This run uses the IHP SG13G2 PDK with a modified .lib file. The gates' delay, capacitance and power values were changed, so the results differ from those of the original IHP SG13G2. The other PDK files (.lef, .gds, wire RC) are unchanged.

### config.mk
export PLATFORM = ihp-sg13g2
export DESIGN_NAME = seq_fsm_prog_mo
export DESIGN_NICKNAME = d
export VERILOG_FILES = /design/src/rtl/seq_fsm_prog_mo.sv
export SDC_FILE = /design/constraint.sdc
export NUM_CORES = 1
export LEC_CHECK = 0
export ABC_AREA = 1
export BUFFER_PORTS_ARGS = -buffer_cell sg13g2_buf_2
export CELL_PAD_IN_SITES_DETAIL_PLACEMENT = 1
export CELL_PAD_IN_SITES_GLOBAL_PLACEMENT = 1
export CORE_ASPECT_RATIO = 0.75
export CORE_MARGIN = 20
export CORE_UTILIZATION = 43
export CTS_BUF_LIST = sg13g2_buf_8
export DETAILED_ROUTE_END_ITERATION = 12
export LIB_FILES = /design/modified/sg13g2_stdcell_typ_1p20V_25C.lib
export PLACE_DENSITY = 0.8
export SYNTH_ARGS = -nofsm -noshare
export SYNTH_HDL_FRONTEND = slang
export SYNTH_SLANG_ARGS = --single-unit
### constraint.sdc
create_clock -name clk -period 1.53 [get_ports clk]
set_input_delay 0.0765 -clock clk [delete_from_list [all_inputs] [get_ports clk]]
set_output_delay 0.0765 -clock clk [all_outputs]
set_load 0.01 [all_outputs]
### src/rtl/seq_fsm_prog_mo.sv
// Programmable table-driven Moore FSM.
// Next-state and output tables are written at run time through the cfg port.
module seq_fsm_prog_mo #(
  parameter int p_nstates   = 4,
  parameter int p_nbits_in  = 2,
  parameter int p_nbits_out = 1,
  localparam int c_nbits_state =
    ($clog2(p_nstates) > 1) ? $clog2(p_nstates) : 1,
  localparam int c_nbits_data =
    (c_nbits_state > p_nbits_out) ? c_nbits_state : p_nbits_out
) (
  input  logic                     clk,
  input  logic                     reset,
  input  logic                     en,
  input  logic [p_nbits_in-1:0]    in_,
  input  logic                     cfg_ns_en,
  input  logic                     cfg_out_en,
  input  logic [c_nbits_state-1:0] cfg_state,
  input  logic [p_nbits_in-1:0]    cfg_in_,
  input  logic [c_nbits_data-1:0]  cfg_data,
  output logic [c_nbits_state-1:0] state,
  output logic [p_nbits_out-1:0]   out,
  output logic                     cfg_err
);

  // Rows sized to the full index range so any state code indexes safely.
  localparam int c_nrows = 1 << c_nbits_state;
  localparam int c_ncols = 1 << p_nbits_in;
  localparam logic [c_nbits_state:0] c_lim =
    (c_nbits_state + 1)'(p_nstates);

  logic [c_nbits_state-1:0] ns_table [c_nrows][c_ncols];
  logic [p_nbits_out-1:0]   out_table [c_nrows];

  logic [c_nbits_state-1:0] ns_data;
  logic                     row_bad;
  logic                     data_bad;
  logic                     unused_ok;

  assign ns_data   = cfg_data[c_nbits_state-1:0];
  assign row_bad   = {1'b0, cfg_state} >= c_lim;
  assign data_bad  = {1'b0, ns_data} >= c_lim;
  assign unused_ok = ^cfg_data;

  always_ff @(posedge clk) begin
    if (reset) begin
      state   <= '0;
      cfg_err <= 1'b0;
      for (int r = 0; r < c_nrows; r++) begin
        for (int c = 0; c < c_ncols; c++) begin
          ns_table[r][c] <= c_nbits_state'(r);
        end
        out_table[r] <= '0;
      end
    end else begin
      // Step reads the table before this cycle's writes land.
      if (en) begin
        state <= ns_table[state][in_];
      end
      if (cfg_ns_en) begin
        if (row_bad || data_bad) begin
          cfg_err <= 1'b1;
        end else begin
          ns_table[cfg_state][cfg_in_] <= ns_data;
        end
      end
      if (cfg_out_en) begin
        if (row_bad) begin
          cfg_err <= 1'b1;
        end else begin
          out_table[cfg_state] <= cfg_data[p_nbits_out-1:0];
        end
      end
    end
  end

  assign out = out_table[state];

endmodule

### ihp-sg13g2_excerpts/config.mk
# Excerpt of ihp-sg13g2/config.mk
# A value set with ?= is a default, which the design's own settings replace.
export DONT_USE_CELLS += \
sg13g2_lgcp_1 \
sg13g2_sighold \
sg13g2_slgcp_1 \
sg13g2_dfrbp_2
export IO_PLACER_V ?= Metal2
export IO_PLACER_H ?= Metal3
export MIN_ROUTING_LAYER    ?= Metal2
export MAX_ROUTING_LAYER    ?= Metal5
### ihp-sg13g2_excerpts/tech.lef
# Excerpt of ihp-sg13g2/lef/sg13g2_tech.lef
LAYER Metal1
  TYPE ROUTING ;
  DIRECTION HORIZONTAL ;
  PITCH 0.42 ;
  WIDTH 0.16 ;
END Metal1
LAYER Metal2
  TYPE ROUTING ;
  DIRECTION VERTICAL ;
  PITCH 0.48 ;
  WIDTH 0.20 ;
END Metal2
LAYER Metal3
  TYPE ROUTING ;
  DIRECTION HORIZONTAL ;
  PITCH 0.42 ;
  WIDTH 0.20 ;
END Metal3
LAYER Metal4
  TYPE ROUTING ;
  DIRECTION VERTICAL ;
  PITCH 0.48 ;
  WIDTH 0.20 ;
END Metal4
LAYER Metal5
  TYPE ROUTING ;
  DIRECTION HORIZONTAL ;
  PITCH 0.42 ;
  WIDTH 0.20 ;
END Metal5
# Excerpt of ihp-sg13g2/lef/sg13g2_stdcell.lef
SITE CoreSite
  CLASS CORE ;
  SIZE 0.48 BY 3.78 ;
END CoreSite
### ihp-sg13g2_excerpts/setRC.tcl
# Excerpt of ihp-sg13g2/setRC.tcl
# kohm/um and pF/um, for estimates until the routed wires are extracted.
set_layer_rc -layer Metal2 -resistance 2.53519E-03 -capacitance 1.69121E-04
set_layer_rc -layer Metal3 -resistance 1.54329E-03 -capacitance 1.82832E-04
set_layer_rc -layer Metal4 -resistance 6.31424E-04 -capacitance 1.66454E-04
set_layer_rc -layer Metal5 -resistance 6.84051E-04 -capacitance 8.57431E-05
set_wire_rc -signal -resistance 2.07259E-03 -capacitance 1.73072E-04
set_wire_rc -clock -resistance 2.48603E-03 -capacitance 1.44812E-04
### ihp-sg13g2_excerpts/modified/cells.lib
/* Modified .lib (not the original IHP SG13G2 values) */
/* An excerpt, not the whole library; the values are the modified ones that the flow read. It holds,
   for a selection of cell families, the type with the most instances after synthesis (run 1). It
   also covers part of the worst setup path after layout (run 1). Some of that path's arcs have
   their delay table, with only the index points near the path's slews and loads. Further tables are
   examples, with their first few index points only. Other cells, attributes and tables are omitted.
   */
/* /design/modified/sg13g2_stdcell_typ_1p20V_25C.lib (modified) */
library (sg13g2_stdcell_typ_1p20V_25C) {
  delay_model : table_lookup;
  capacitive_load_unit (1,pf);
  leakage_power_unit : "1pW";
  time_unit : "1ns";
  voltage_unit : "1V";
  nom_voltage : 1.2;
  power_lut_template (POWER_7x7ds1) {
    variable_1 : input_transition_time;
    variable_2 : total_output_net_capacitance;
  }
  lu_table_template (TIMING_DELAY_7x7ds1) {
    variable_1 : input_net_transition;
    variable_2 : total_output_net_capacitance;
  }
  power_lut_template (passive_POWER_7x1ds1) {
    variable_1 : input_transition_time;
  }
  cell (sg13g2_a22oi_1) {
    area : 10.8486;
    cell_leakage_power : 68.0439;
    pin (Y) {
      direction : "output";
      function : "!((A1*A2)+(B1*B2))";
      max_capacitance : 0.3;
      timing () {
        related_pin : "A1";
        timing_sense : negative_unate;
        timing_type : combinational;
        cell_rise (TIMING_DELAY_7x7ds1) {
          index_1 ("0.0186, 0.0966, 0.174");
          index_2 ("0.001, 0.0234");
          values ( \
            "0.0784092, 0.269047", \
            "0.118941, 0.317341", \
            "0.143043, 0.35754" \
          );
        }
      }
    }
    pin (A1) {
      direction : "input";
      capacitance : 0.00363122;
      rise_capacitance : 0.00360427;
      fall_capacitance : 0.00365818;
    }
    pin (A2) {
      direction : "input";
      capacitance : 0.00362196;
      rise_capacitance : 0.00368206;
      fall_capacitance : 0.00356187;
    }
    pin (B1) {
      direction : "input";
      capacitance : 0.00355431;
      rise_capacitance : 0.00371481;
      fall_capacitance : 0.00339382;
    }
    pin (B2) {
      direction : "input";
      capacitance : 0.00352801;
      rise_capacitance : 0.00360218;
      fall_capacitance : 0.00345384;
    }
  }
  cell (sg13g2_buf_1) {
    area : 7.2576;
    cell_leakage_power : 46.3331;
    pin (X) {
      direction : "output";
      function : "A";
      max_capacitance : 0.3;
    }
    pin (A) {
      direction : "input";
      capacitance : 0.00212759;
      rise_capacitance : 0.00215517;
      fall_capacitance : 0.00210001;
    }
  }
  cell (sg13g2_buf_8) {
    area : 23.5872;
    pin (X) {
      direction : "output";
      function : "A";
      max_capacitance : 2.4;
      timing () {
        related_pin : "A";
        timing_sense : positive_unate;
        timing_type : combinational;
        cell_fall (TIMING_DELAY_7x7ds1) {
          index_1 ("0.0186, 0.0966");
          index_2 ("0.001, 0.1872, 0.312");
          values ( \
            "0.081953, 0.167159, 0.213593", \
            "0.130257, 0.217036, 0.263548" \
          );
        }
      }
    }
    pin (A) {
      direction : "input";
      capacitance : 0.00805183;
      rise_capacitance : 0.00818632;
      fall_capacitance : 0.00791736;
    }
  }
  cell (sg13g2_dfrbpq_1) {
    area : 48.9888;
    cell_leakage_power : 290.994;
    pin (Q) {
      direction : "output";
      function : "IQ";
      max_capacitance : 0.3;
    }
    pin (CLK) {
      direction : "input";
      capacitance : 0.00299125;
      rise_capacitance : 0.0032069;
      fall_capacitance : 0.00273967;
      internal_power () {
        rise_power (passive_POWER_7x1ds1) {
          index_1 ("0.0186, 0.0966, 0.174");
          values ( \
            "0.0165702, 0.0159907, 0.0160303" \
          );
        }
      }
    }
    pin (D) {
      direction : "input";
      capacitance : 0.00153319;
      rise_capacitance : 0.00152229;
      fall_capacitance : 0.0015441;
    }
    pin (RESET_B) {
      direction : "input";
      capacitance : 0.00549359;
      rise_capacitance : 0.00550432;
      fall_capacitance : 0.00548465;
    }
    ff (IQ,IQN) {
      clear : "RESET_B'";
      clocked_on : "CLK";
      next_state : "D";
    }
  }
  cell (sg13g2_dfrbpq_2) {
    area : 50.8032;
    pin (Q) {
      direction : "output";
      function : "IQ";
      max_capacitance : 0.6;
      timing () {
        related_pin : "CLK";
        timing_sense : non_unate;
        timing_type : rising_edge;
        cell_rise (TIMING_DELAY_7x7ds1) {
          index_1 ("0.0186, 0.0966, 0.174");
          index_2 ("0.001, 0.0468, 0.078");
          values ( \
            "0.303137, 0.433033, 0.511875", \
            "0.371101, 0.500981, 0.579763", \
            "0.417594, 0.547445, 0.626153" \
          );
        }
      }
    }
    pin (CLK) {
      direction : "input";
      capacitance : 0.00300138;
      rise_capacitance : 0.0032174;
      fall_capacitance : 0.00274937;
    }
    pin (D) {
      direction : "input";
      capacitance : 0.00153714;
      rise_capacitance : 0.0015264;
      fall_capacitance : 0.0015479;
    }
    pin (RESET_B) {
      direction : "input";
      capacitance : 0.00554118;
      rise_capacitance : 0.00555237;
      fall_capacitance : 0.00553186;
    }
    ff (IQ,IQN) {
      clear : "RESET_B'";
      clocked_on : "CLK";
      next_state : "D";
    }
  }
  cell (sg13g2_inv_1) {
    area : 5.4432;
    cell_leakage_power : 34.6518;
    pin (Y) {
      direction : "output";
      function : "!(A)";
      max_capacitance : 0.3;
    }
    pin (A) {
      direction : "input";
      capacitance : 0.00260938;
      rise_capacitance : 0.00265647;
      fall_capacitance : 0.0025623;
    }
  }
  cell (sg13g2_inv_4) {
    area : 10.8864;
    pin (Y) {
      direction : "output";
      function : "!(A)";
      max_capacitance : 1.2;
      timing () {
        related_pin : "A";
        timing_sense : negative_unate;
        timing_type : combinational;
        cell_fall (TIMING_DELAY_7x7ds1) {
          index_1 ("0.0186, 0.0966");
          index_2 ("0.001, 0.0936, 0.156");
          values ( \
            "0.0268366, 0.118989, 0.176456", \
            "0.0527675, 0.194167, 0.256684" \
          );
        }
      }
    }
    pin (A) {
      direction : "input";
      capacitance : 0.0102112;
      rise_capacitance : 0.0103943;
      fall_capacitance : 0.010028;
    }
  }
  cell (sg13g2_nand2_1) {
    area : 7.2576;
    cell_leakage_power : 45.4975;
    pin (Y) {
      direction : "output";
      function : "!(A*B)";
      max_capacitance : 0.3;
      timing () {
        related_pin : "B";
        timing_sense : negative_unate;
        timing_type : combinational;
        cell_rise (TIMING_DELAY_7x7ds1) {
          index_1 ("0.0186, 0.0966");
          index_2 ("0.001, 0.0234");
          values ( \
            "0.035482, 0.120918", \
            "0.069997, 0.178854" \
          );
        }
      }
      internal_power () {
        related_pin : "B";
        rise_power (POWER_7x7ds1) {
          index_1 ("0.0186, 0.0966");
          index_2 ("0.001, 0.0234, 0.039");
          values ( \
            "0.00172634, 0.00185691, 0.00183506", \
            "0.00159133, 0.00173643, 0.00174103" \
          );
        }
      }
    }
    pin (A) {
      direction : "input";
      capacitance : 0.00349198;
      rise_capacitance : 0.00354244;
      fall_capacitance : 0.00344151;
    }
    pin (B) {
      direction : "input";
      capacitance : 0.00360353;
      rise_capacitance : 0.0037462;
      fall_capacitance : 0.00346084;
    }
  }
  cell (sg13g2_nor2_1) {
    area : 7.2576;
    cell_leakage_power : 41.4618;
    pin (Y) {
      direction : "output";
      function : "!(A+B)";
      max_capacitance : 0.3;
      timing () {
        related_pin : "A";
        timing_sense : negative_unate;
        timing_type : combinational;
        cell_rise (TIMING_DELAY_7x7ds1) {
          index_1 ("0.0186, 0.0966, 0.174");
          index_2 ("0.001, 0.0234");
          values ( \
            "0.0528544, 0.217875", \
            "0.0826694, 0.25709", \
            "0.0988697, 0.291307" \
          );
        }
      }
      internal_power () {
        related_pin : "B";
        rise_power (POWER_7x7ds1) {
          index_1 ("0.0186, 0.0966");
          index_2 ("0.001, 0.0234, 0.039");
          values ( \
            "0.00234026, 0.00277798, 0.00278061", \
            "0.00225287, 0.00251261, 0.00254983" \
          );
        }
      }
    }
    pin (A) {
      direction : "input";
      capacitance : 0.00395288;
      rise_capacitance : 0.00391583;
      fall_capacitance : 0.00398993;
    }
    pin (B) {
      direction : "input";
      capacitance : 0.00379478;
      rise_capacitance : 0.0038906;
      fall_capacitance : 0.00369894;
    }
  }
  cell (sg13g2_o21ai_1) {
    area : 9.072;
    cell_leakage_power : 86.1152;
    pin (Y) {
      direction : "output";
      function : "!((A1+A2)*B1)";
      max_capacitance : 0.3;
      timing () {
        related_pin : "A1";
        timing_sense : negative_unate;
        timing_type : combinational;
        cell_rise (TIMING_DELAY_7x7ds1) {
          index_1 ("0.0186, 0.0966");
          index_2 ("0.001, 0.0234");
          values ( \
            "0.119646, 0.400292", \
            "0.170673, 0.458297" \
          );
        }
      }
    }
    pin (A1) {
      direction : "input";
      capacitance : 0.00458531;
      rise_capacitance : 0.00471128;
      fall_capacitance : 0.00445933;
    }
    pin (A2) {
      direction : "input";
      capacitance : 0.00454322;
      rise_capacitance : 0.00479745;
      fall_capacitance : 0.00428898;
    }
    pin (B1) {
      direction : "input";
      capacitance : 0.0043651;
      rise_capacitance : 0.00448748;
      fall_capacitance : 0.00424271;
    }
  }
  cell (sg13g2_tiehi) {
    area : 7.2576;
    cell_leakage_power : 31.3557;
    pin (L_HI) {
      direction : "output";
      function : "1";
    }
  }
}
(results with the modified .lib)
Yosys cells after proc, flatten, opt, wreduce, memory -nomap -nowiden --
Memories as Yosys holds them, arrays and structs flattened. A register that Yosys moved wholly into a read port is not among the register bits. Cells that the tools add are included.
Operators by class: magnitude comparators 3, muxes and demuxes 23, bitwise logic cells 2, reductions and logical operators 3
Operators with widths (number):
- 8-bit 2-to-1 mux | 3
- 2-bit 2-to-1 mux | 9
- 1-bit 2-to-1 mux | 9
- 8-bit OR reduction | 1
- 3-bit >= comparator, second input constant | 2
- 2-bit inverter with 3-bit output | 2
- 2-bit binary-select mux with 2-bit select | 1
- 2-bit demux with 2-bit select | 1
- 3-bit by 1-bit < comparator with 1-bit output, second input constant | 1
- 1-bit logical AND | 1
- 1-bit OR reduction | 1
Word-level totals: flip-flop bits (word level) 2, memory bits (writable) 36, bits of input ports 13, output and inout port bits 4, logic and storage cells 34, memories kept 2
Memory list:
- ns_table | depth 4, width 8, rd ports 1, clocked after Yosys merged registers in 1, wr ports 4, line 32 | logic [c_nbits_state-1:0] ns_table [c_nrows][c_ncols];
- out_table | depth 4, width 1, rd ports 1, clocked after Yosys merged registers in 1, wr ports 4, line 33 | logic [p_nbits_out-1:0] out_table [c_nrows];

Longest topological paths before layout --
Gate-level depths: netlist (run 1).
word-level depth 8, mapped depth 11, gate-level depth less buffers 11

Worst setup path after synthesis (run 1) --
OpenSTA, ideal clock, no wires.
kind reg2reg, start point reg with a tool-made name, end point reg with a tool-made name, library setup time 237 ps, arrival time 1249 ps, data required time 1293 ps, path slack 44 ps, stages on the path, launching flop included 11, path buffers 2, path through dfrbpq_1 -> buf_4 -> inv_1 -> buf_4 -> nand3_1 -> nand2_1 -> nand2_1 -> nand3_1 -> nand2_1 -> nor2_1 -> nor2_1

Cells and area after synthesis (run 1), for the excerpt's cell types --
Instances and area:
- nand2_1 | number 59, area of all instances 428.2 um2
- dfrbpq_1 | number 40, area of all instances 1959.6 um2
- inv_1 | number 37, area of all instances 201.4 um2
- nor2_1 | number 30, area of all instances 217.7 um2
- o21ai_1 | number 18, area of all instances 163.3 um2
- a22oi_1 | number 17, area of all instances 184.4 um2
- buf_1 | number 4, area of all instances 29.0 um2
- tiehi | number 1, area of all instances 7.3 um2
- types not in the excerpt (14) | number 71, area of all instances 720.3 um2
- total | number 277, area of all instances 3911.2 um2

Cell delays on the worst setup path of the routed design (run 1) --
Loads are pin plus wire capacitance. Wire resistance can move a delay away from a plain table lookup.
Launch: kind reg2reg, clock arrival at the launching flip-flop 0.2363 ns
Arcs:
- dfrbpq_2 | timing arc CLK -> Q, edge in and out rise -> rise, wire delay to the input 0.0000 ns, input slew 0.0398 ns, load 0.0160 pF, arc delay 0.3640 ns
- inv_4 | timing arc A -> Y, edge in and out rise -> fall, wire delay to the input 0.0002 ns, input slew 0.0821 ns, load 0.0141 pF, arc delay 0.0666 ns
- buf_8 | timing arc A -> X, edge in and out fall -> fall, wire delay to the input 0.0001 ns, input slew 0.0440 ns, load 0.0448 pF, arc delay 0.1175 ns
- nor2_1 | timing arc A -> Y, edge in and out fall -> rise, wire delay to the input 0.0007 ns, input slew 0.0414 ns, load 0.0051 pF, arc delay 0.0923 ns
- nand2_1 | timing arc A -> Y, edge in and out rise -> fall, wire delay to the input 0.0000 ns, input slew 0.0825 ns, load 0.0105 pF, arc delay 0.1275 ns
- nand3_1 | timing arc B -> Y, edge in and out fall -> rise, wire delay to the input 0.0002 ns, input slew 0.1051 ns, load 0.0079 pF, arc delay 0.1125 ns
- nand3_1 | timing arc B -> Y, edge in and out rise -> fall, wire delay to the input 0.0001 ns, input slew 0.1058 ns, load 0.0040 pF, arc delay 0.1347 ns
- nand2_1 | timing arc B -> Y, edge in and out fall -> rise, wire delay to the input 0.0000 ns, input slew 0.0894 ns, load 0.0047 pF, arc delay 0.0846 ns
- nor2_1 | timing arc B -> Y, edge in and out rise -> fall, wire delay to the input 0.0000 ns, input slew 0.0608 ns, load 0.0046 pF, arc delay 0.0554 ns
- nor2_1 | timing arc B -> Y, edge in and out fall -> rise, wire delay to the input 0.0000 ns, input slew 0.0472 ns, load 0.0057 pF, arc delay 0.0917 ns
At the end point: arrival time 1.4847 ns, data required time 1.5212 ns, path slack 0.0366 ns

(results with the modified .lib)
==> results of run 1 <==
-- worst paths after layout --
kind	start	to	slack (ns)	cells after the start
worst max register to register	register	state[0]$_SDFFE_PP0P_	0.04	9
worst max-delay path	register	state[0]$_SDFFE_PP0P_	0.04	9
worst min register to register	ns_table[1][6]$_SDFFCE_PN1P_	ns_table[1][6]$_SDFFCE_PN1P_	0.56	2
worst min-delay path	cfg_out_en	out_table[0]$_SDFFCE_PN0P_	0.19	3
-- metrics by stage --
step            TNS, ns  instances  util (%)  worst slack (ns)
2_1_floorplan         0        316         -           0.04383
3_3_place_gp          0        343     50.26           0.01678
3_5_place_dp   -0.02171        343     50.26          -0.01036
4_1_cts               0        352     52.76           0.02635
5_1_grt         -0.1488        352     53.25          -0.07470
6_report              0        352     53.25           0.03655
-- logic make-up after synthesis --
group           count (synthesis)  share of synthesized area [%]
simple gates                  138                          28.48
buf+inv                        53                          10.07
compound gates                 44                          10.98
flops                          40                          50.10
other cells                     2                         0.3711
-- sequential cells by signal, indices dropped and copies added (netlist names), named ones only --
register,count
out_table,4
ns_table,32
state,2
-- repair_timing --
item,4_1_cts,5_1_grt
resized for setup,3,13
setup endpoints to repair,4,5
hold buffers,0,0
pin swaps,0,2
cloned,0,0
-- report_power, final --
| group | switching, mW | internal [mW] |
|---|---|---|
| Combinational | 0.127 | 0.0587 |
| Clock | 0.291 | 0.370 |
| Sequential | 0.0119 | 2.08 |
-- routing by layer --
metal / share of wire (%) / global-route usage [%] / up-vias / wire, um
Metal1: - / - / 1028 / -
Metal4: 0.60 / 0 / 0 / 50
Metal5: 0 / 0 / - / 0
Metal2: 53 / 15.45 / 867 / 4425
Metal3: 46 / 10.70 / 18 / 3800
-- worst min-delay path, cell delays in order --
cell     delay [ns]
buf_2          0.08
nand2_1        0.08
o21ai_1        0.11
-- cells in the mapped netlist (all sizes together) --
library cell,instances,area (um^2)
a21oi,9,81.65
a22oi,17,184.4
buf,11,145.2
dfrbpq,40,1960
inv,42,248.6
nand2,64,482.6
nand2b,5,45.36
nand3,30,272.2
nor2,34,261.3
nor2b,2,18.14
nor3,3,34.47
o21ai,18,163.3
tiehi,1,7.258
tielo,1,7.258
-- final cells by class --
type / instances / area [um^2] / area share (%)
Clock buffer: 9 / 212.3 / 4.569
Sequential cell: 40 / 1963 / 42.25
Inverter: 42 / 257.6 / 5.545
Tie cell: 41 / 297.6 / 6.404
Multi-Input combinational cell: 182 / 1566 / 33.70
Timing Repair Buffer: 38 / 350.2 / 7.536
==> run_results.csv, run 1 <==
group,metric,value,unit
cells_and_area,antenna_cells,0,
sta,fanout_violations,0,
drt,drt-wirelength-per-cell,23.51,um
critical_path,crit_buf_inv,2,
drt,dr.pass1.iters,4,
yosys,seq_area_frac_synth,50.10,%
yosys,ys_ff_latch,40,
sta,slew_violations,0,
drt,vias_per_cell,5.435,
clock_network,postCtsSetupRepairBufs,0,
drt,drt-initial-drc-count,94,
worst_hold_path,hold_path_class,"input pin to register",
power,p_leak,129.7,nW
floorplanning,core_area,8725,um^2
sta,fmax,669.6,MHz
placement,io_buffers,15,
global_routing,grt_pass1_vias,2101,
sta,setup_viol,0,
floorplanning,core.rowCount,21,
yosys,synth_cell_types,22,
clock_network,cts.sinks,40,
placement,place.gp.congestion,0.4814,
sta,worst_pin_slew,0.3429,ns
critical_path,cp_top_family,"simple AND/OR/NAND/NOR gates",
yosys,synth_warnings,1,
floorplanning,n_tap_cell,0,
clock_network,cts_tree,"built",
drt,drc,0,
power,powerDensity,631.8,nW/um^2
cells_and_area,final_cell_mix,"nand2_1, tiehi, dfrbpq_1",
power,finalPower,2.936,mW
yosys,syn_inst,277,
cells_and_area,final_area,4647,um^2
sta,slew_headroom,86.33,%
critical_path,critPathLaunchType,"register",
critical_path,critPathMaxFanout,7,
global_routing,antenna_found_initial,0,
placement,dpl-instance-area,4385,um^2
yosys,avgSynthCellArea,14.12,um^2
yosys,synth.cell_area,3912,um^2
floorplanning,die_area,18410,um^2
sta,hold_violations,0,
sta,whs,0.1854,ns
clock_network,clock_path_buffers,2,
run_status,outcome,"complete, no violations",
power,irDropWorstVdd,4014,uV
global_routing,grt_max_degree,9,
floorplanning,ios,17,
clock_network,root_buffer,"buf_8",
drt,totalWireLength,8.276,mm
sta,skew,0.005399,ns
floorplanning,die_y,122.6,um
clock_network,cts.reportedPaths.clkPinSlew,0.04,ns
clock_network,htreeDepth,3,
clock_network,clk_latency,0.24,ns
global_routing,grt_usage,6.430,%
critical_path,worstPathCellList,"inv_4 -> buf_8 -> nor2_1 -> nand2_1 -> nand3_1 -> nand3_1 -> nand2_1 -> nor2_1 -> nor2_1",
sta,rsz0062_at_grt,"yes",
critical_path,worstPathRequired,1.52,ns
clock_network,numCtsBuffers,9,
critical_path,crit_path_end_kind,"register",
cells_and_area,nFillCells,634,
run,cap_violations,0,
critical_path,crit_slowest_cell,"dfrbpq_2",
floorplanning,start_util,44.83,%
global_routing,globalRouteOverflowTotal,0,
drt,num_vias,1913,
critical_path,crit_type,"register to register",
cells_and_area,layout_commonest_cell,"nand2_1",
sta,finalCritPeriodShare,97.61,%
critical_path,crit_top_cell,"nor2_1",
cells_and_area,drive_gt1_share,15.34,%
sta,period_needed,1.493,ns
floorplanning,die_w,150.1,um
cells_and_area,nets,367,
placement,dp_hpwl,6.445,mm
global_routing,grt_pass1_wl,13.05,mm
critical_path,slowest_delay,0.36,ns
cells_and_area,area_growth,18.78,%
critical_path,worstPathArrival,1.48,ns
drt,ant_nets,0,
(Power assumes the default switching activity.)
==> run 2: changes to the inputs <==
BUFFER_PORTS_ARGS = default   (was -buffer_cell sg13g2_buf_2)
CORE_UTILIZATION = 45   (was 43)
DONT_BUFFER_PORTS = 1   (was default)
(results with the modified .lib)
==> run_results.csv, run 2 (synthesis results as in run 1) <==
group,metric,value,unit
cells_and_area,nFillCells,580,
global_routing,globalRouteOverflowTotal,0,
floorplanning,die_w,147.7,um
sta,rsz0062_at_grt,"yes",
cells_and_area,layout_commonest_cell,"nand2_1",
floorplanning,ios,17,
sta,hold_violations,0,
critical_path,critPathLaunchType,"register",
worst_hold_path,min-delay-start,"reset",
cells_and_area,final_area,4500,um^2
critical_path,worstPathArrival,1.45,ns
cells_and_area,top_regs,"ns_table (32), out_table (4), state (2)",
power,powerDensity,643.2,nW/um^2
sta,period_needed,1.460,ns
global_routing,grt_pass1_wl,12.43,mm
drt,ant_nets,0,
sta,setup_viol,0,
sta,worst_pin_slew,0.3456,ns
critical_path,rr_endpoint,"state[0]$_SDFFE_PP0P_",
drt,dr.pass1.iters,4,
floorplanning,n_tap_cell,0,
clock_network,clock_path_buffers,2,
power,p_leak,113.6,nW
drt,drt-initial-drc-count,61,
floorplanning,start_util,48.34,%
cells_and_area,antenna_cells,0,
critical_path,crit_top_cell,"nand2_1",
cells_and_area,largest_reg_flops,32,
global_routing,grt_pass1_vias,1945,
cells_and_area,seqCellArea,1961,um^2
drt,vias_per_cell,5.636,
global_routing,antenna_found_initial,0,
critical_path,worstPathCellList,"inv_4 -> buf_16 -> nand3_1 -> nand2_1 -> nand2_1 -> nand3_1 -> nand2_1 -> nor2_2 -> nor2_2",
placement,dpl-instance-area,4186,um^2
global_routing,grt_usage,6.481,%
sta,fmax,684.9,MHz
clock_network,cts_tree,"built",
cells_and_area,area_growth,15.03,%
sta,finalCritPeriodShare,95.42,%
drt,num_vias,1860,
power,irDropWorstVdd,5958,uV
clock_network,clk_latency,0.23,ns
drt,totalWireLength,8.029,mm
placement,dp_hpwl,6.241,mm
cells_and_area,utilization,55.61,%
cells_and_area,regMostFlops,"ns_table",
clock_network,cts_hold_buf,0,
sta,skew,0.004906,ns
critical_path,crit_path_end_kind,"register",
cells_and_area,drive_gt1_share,12.73,%
power,finalPower,2.894,mW
clock_network,numCtsBuffers,9,
sta,fanout_violations,0,
clock_network,cts.reportedPaths.clkPinSlew,0.04,ns
sta,whs,0.03648,ns
critical_path,crit_type,"register to register",
floorplanning,core.rowCount,20,
critical_path,worstPathRequired,1.52,ns
drt,drc,0,
critical_path,crit_slowest_cell,"dfrbpq_2",
cells_and_area,final_cell_mix,"nand2_1, tiehi, dfrbpq_1",
run_status,outcome,"complete, no violations",
critical_path,critPathMaxFanout,7,
clock_network,root_buffer,"buf_8",
cells_and_area,multi_input_area,1584,um^2
drt,drt-wirelength-per-cell,24.33,um
clock_network,htreeDepth,3,
critical_path,cp-endpoint,"state[0]$_SDFFE_PP0P_",
run,cap_violations,0,
floorplanning,die_y,120.7,um
sta,slew_headroom,86.22,%
sta,slew_violations,0,
cells_and_area,nets,345,
worst_hold_path,hold_path_class,"input pin to register",
clock_network,cts.sinks,40,
floorplanning,die_area,17830,um^2
global_routing,grt_max_degree,21,
placement,place.gp.congestion,0.5040,
placement,io_buffers,0,
critical_path,ff2ff_path_depth,9,
floorplanning,core_area,8092,um^2
critical_path,r2r_slack,0.07,ns
critical_path,slowest_delay,0.37,ns
[run 2: changes by cell type in the layout (fill, tap and decap cells not counted), sizes merged]
cell,delta
buf,-22
[run 2: area by class of cell]
class	count	area share, %
repair buffers	16	4.194
clock buffers	9	4.718
multi-input cells	182	35.20
inverters	42	5.685
tie cells	41	6.613
flip-flops and latches	40	43.59
[run 2: worst min path at each step]
stage	endpoint	slack, ns	cells after the start
after CTS	state[1]$_SDFFE_PP0P_	0.05	2
after floorplan	register	0.31	2
after global routing	state[1]$_SDFFE_PP0P_	0.05	2
final	state[1]$_SDFFE_PP0P_	0.04	2
after detailed placement	register	0.31	2
after global placement	register	0.30	2
[run 2: per-stage QoR]
step                setup slack (ns)  cells   TNS [ns]
finish                       0.07000    330          0
global route                -0.04305    330    -0.1400
CTS                          0.02942    330          0
detailed placement         -0.002902    321  -0.005765
global placement             0.06201    321          0
floorplan                    0.04383    316          0
[run 2: report_power, final]
part	switching, mW	internal [mW]
Sequential	0.0143	2.08
Combinational	0.108	0.0536
Clock	0.271	0.370
Total	0.393	2.50
[run 2: per-layer routing]
layer | routed length, um | global-route usage (%) | share of wire (%) | vias up
Metal1 | - | - | - | 986
Metal2 | 3998 | 15.17 | 50 | 847
Metal3 | 3904 | 11.25 | 49 | 27
Metal4 | 127 | 0 | 1.6 | 0
Metal5 | 0 | 0 | 0 | -
[run 2: what timing repair did]
action / 4_1_cts / 5_1_grt
endpoints found under the setup margin: 2 / 4
setup buffers: 0 / 0
gates resized for setup: 2 / 19
pin swaps: 0 / 11
[run 2: critical path: cells and delay by family (launching register included)]
kind / cells / cell delay (ns)
flops: 1 / 0.37
buf+inv: 2 / 0.21
simple gates: 7 / 0.63
==> run 3: changes to the inputs <==
--- a/config.mk
+++ b/config.mk
@@ -7,3 +7,2 @@
 export LEC_CHECK = 0
-export ABC_AREA = 1
 export CELL_PAD_IN_SITES_DETAIL_PLACEMENT = 1
@@ -12,3 +11,3 @@
 export CORE_MARGIN = 20
-export CORE_UTILIZATION = 45
+export CORE_UTILIZATION = 37
 export CTS_BUF_LIST = sg13g2_buf_8
@@ -17,3 +16,3 @@
 export LIB_FILES = /design/modified/sg13g2_stdcell_typ_1p20V_25C.lib
-export PLACE_DENSITY = 0.8
+export PLACE_DENSITY = 0.64
 export SYNTH_ARGS = -nofsm -noshare
==> constraint.sdc (replaced) <==
create_clock -name clk -period 1.53 [get_ports clk]
set_input_delay 0.2295 -clock clk [delete_from_list [all_inputs] [get_ports clk]]
set_output_delay 0.2295 -clock clk [all_outputs]
set_load 0.01 [all_outputs]
(results with the modified .lib)
==> run_results.csv, run 3 <==
group,metric,value,unit
sta,fanout_violations,0,
cells_and_area,drive_gt1_share,10.49,%
global_routing,grt_max_degree,41,
clock_network,cts_tree,"built",
placement,dpl_worst_slack,-0.3235,ns
sta,finalCritPeriodShare,117.9,%
drt,num_vias,1468,
floorplanning,core_area,9899,um^2
cells_and_area,nets,275,
cells_and_area,largest_reg_flops,32,
floorplanning,core.rowCount,22,
critical_path,crit_path_end_kind,"register",
cells_and_area,regMostFlops,"ns_table",
global_routing,grt_pass1_vias,1655,
worst_hold_path,hold_path_class,"input pin to register",
yosys,synth_area_leaders,"dfrbpq_1, mux2_1, mux4_1, nor2b_1, nand3_1",
worst_hold_path,hold_depth,1,
critical_path,crit_buf_inv,0,
yosys,avgSynthCellArea,19.97,um^2
critical_path,slowest_delay,0.54,ns
yosys,synth_top_area_share,49.56,%
cells_and_area,nFillCells,667,
drt,routedLengthmetal2,3.341,mm
clock_network,numCtsBuffers,9,
yosys,synth_warnings,1,
drt,drt-initial-drc-count,45,
sta,fmax,554.5,MHz
global_routing,grt_usage,5.186,%
yosys,synth_cell_types,28,
critical_path,ff2ff_path_depth,4,
drt,vias_per_cell,5.498,
drt,wl_metal3,3.925,mm
yosys,yosysTopAreaCell,"dfrbpq_1",
sta,period_needed,1.803,ns
cells_and_area,final_cells,267,
sta,fin_setup_tns,-1.212,ns
clock_network,cts_hold_buf,0,
clock_network,cts.sinks,40,
drt,wl_metal4,18,um
sta,worst_pin_slew,0.3561,ns
global_routing,antenna_found_initial,0,
critical_path,worstPathArrival,1.78,ns
floorplanning,die_y,129.5,um
critical_path,r2r_slack,-0.27,ns
critical_path,critPathMaxFanout,4,
sta,slew_headroom,85.80,%
placement,place_inst,250,
power,powerDensity,621.2,nW/um^2
floorplanning,n_tap_cell,0,
sta,skew,0.003427,ns
sta,slew_violations,0,
drt,drc,0,
sta,rsz0062_at_grt,"yes",
run_status,outcome,"finished, violations left",
power,p_leak,177.3,nW
yosys,seq_area_frac_synth,49.56,%
critical_path,cp_top_family,"multiplexers",
drt,ant_nets,0,
sta,worst_slack,-0.2735,ns
power,irDropWorstVdd,6405,uV
placement,dpl-instance-area,4293,um^2
sta,setup_viol,5,
sta,hold_violations,0,
cells_and_area,top_regs,"ns_table (32), out_table (4), state (2)",
global_routing,grt_pass1_wl,11.36,mm
placement,place.gp.congestion,0.5202,
floorplanning,ios,17,
floorplanning,die_w,159.4,um
drt,drt-wirelength-per-cell,27.28,um
global_routing,globalRouteOverflowTotal,0,
yosys,yosys-top-cells-count,"dfrbpq_1, mux2_1, nor2b_1",
yosys,ys_ff_latch,40,
drt,totalWireLength,7.285,mm
cells_and_area,final_area,4576,um^2
critical_path,worstPathRequired,1.51,ns
critical_path,crit_slowest_cell,"mux4_1",
placement,io_buffers,0,
run_status,violations,"setup timing",
yosys,synth.cell_area,3954,um^2
cells_and_area,layout_commonest_cell,"tiehi",
yosys,syn_inst,198,
cells_and_area,area_growth,15.74,%
drt,dr.pass1.iters,4,
floorplanning,die_area,20640,um^2
run,cap_violations,0,
critical_path,path_depth,4,
placement,dp_hpwl,5.512,mm
clock_network,htreeDepth,3,
cells_and_area,antenna_cells,0,
clock_network,clock_path_buffers,2,
clock_network,cts.reportedPaths.clkPinSlew,0.04,ns
cells_and_area,final_cell_mix,"tiehi, dfrbpq_1, mux2_1",
clock_network,root_buffer,"buf_8",
floorplanning,start_util,39.94,%
critical_path,crit_type,"register to register",
clock_network,clk_latency,0.23,ns
critical_path,critPathLaunchType,"register",
yosys,synth_top_flop_cell,"dfrbpq_1",
critical_path,worstPathCellList,"mux4_1 -> mux2_1 -> a22oi_1 -> o21ai_1",
yosys,synthMostInstantiatedCell,"dfrbpq_1",
## run 3: cell types whose count changed in the layout (fill, tap and decap cells not counted), moves of 15 or more
cell / previous run / this run
a22oi_1: 17 / 2
inv_1: 35 / 15
mux2_1: 0 / 27
nand2_1: 53 / 12
nand3_1: 30 / 12
nor2_1: 25 / 5
nor2b_1: 2 / 17
## run 3: cells by family (layout without fill, tap and decap cells)
family / Yosys count / count (layout) / synth area share [%]
and+or+nand+nor: 82 / 82 / 19.60
muxes: 36 / 36 / 21.07
DFF: 40 / 40 / 49.56
buffers and inverters: 23 / 53 / 5.874
AOI/OAI and AO/OA: 15 / 15 / 3.532
other: 2 / 41 / 0.3671
## run 3: metal layers
metal | GRT usage [%] | vias to the layer above | part of all wire, %
Metal1 | - | 815 | -
Metal2 | 11.31 | 649 | 46
Metal5 | 0 | - | 0
Metal3 | 9.619 | 4 | 54
Metal4 | 0 | 0 | 0.25
## run 3: how the worst min path moves through the flow
stage | startpoint | to | slack, ns
after floorplan | in_[0] | state[0]$_SDFFE_PP0P_ | 0.46
after global placement | reset | out_table[1]$_SDFFCE_PN0P_ | 0.38
after detailed placement | reset | out_table[2]$_SDFFCE_PN0P_ | 0.38
after CTS | reset | out_table[2]$_SDFFCE_PN0P_ | 0.13
after global routing | reset | out_table[2]$_SDFFCE_PN0P_ | 0.14
final | reset | out_table[2]$_SDFFCE_PN0P_ | 0.10
## run 3: area by class of cell
cell class                 instances  area, um^2  area share [%]
clock inverter                     7       38.10          0.8327
tie                               41       297.6           6.503
clock buffer                       9       212.3           4.639
multi-input combinational        133        1747           38.18
sequential                        40        1961           42.86
timing repair buffer              29       275.8           6.027
inverter                           8       43.55          0.9516
## run 3: metrics by stage
step / total power [mW] / hold slack [ns] / util [%]
2_1_floorplan: 2.189 / 0.4554 / -
6_report: 2.843 / 0.1024 / 46.22
5_1_grt: 2.902 / 0.1356 / 46.22
3_5_place_dp: 2.177 / 0.3823 / 43.37
4_1_cts: 2.852 / 0.1317 / 45.99
3_3_place_gp: 2.176 / 0.3816 / 43.37
## run 3: what timing repair did
item,CTS,global route
pin swaps,0,0
endpoints found under the setup margin,5,5
gates cloned,0,0
setup buffers,0,1
gates resized for setup,1,3
## run 3: where the power goes
part	total, mW	internal, mW	switching [mW]
sequential	2.07	2.06	0.00735
combinational	0.0868	0.0451	0.0417
clock	0.688	0.387	0.301
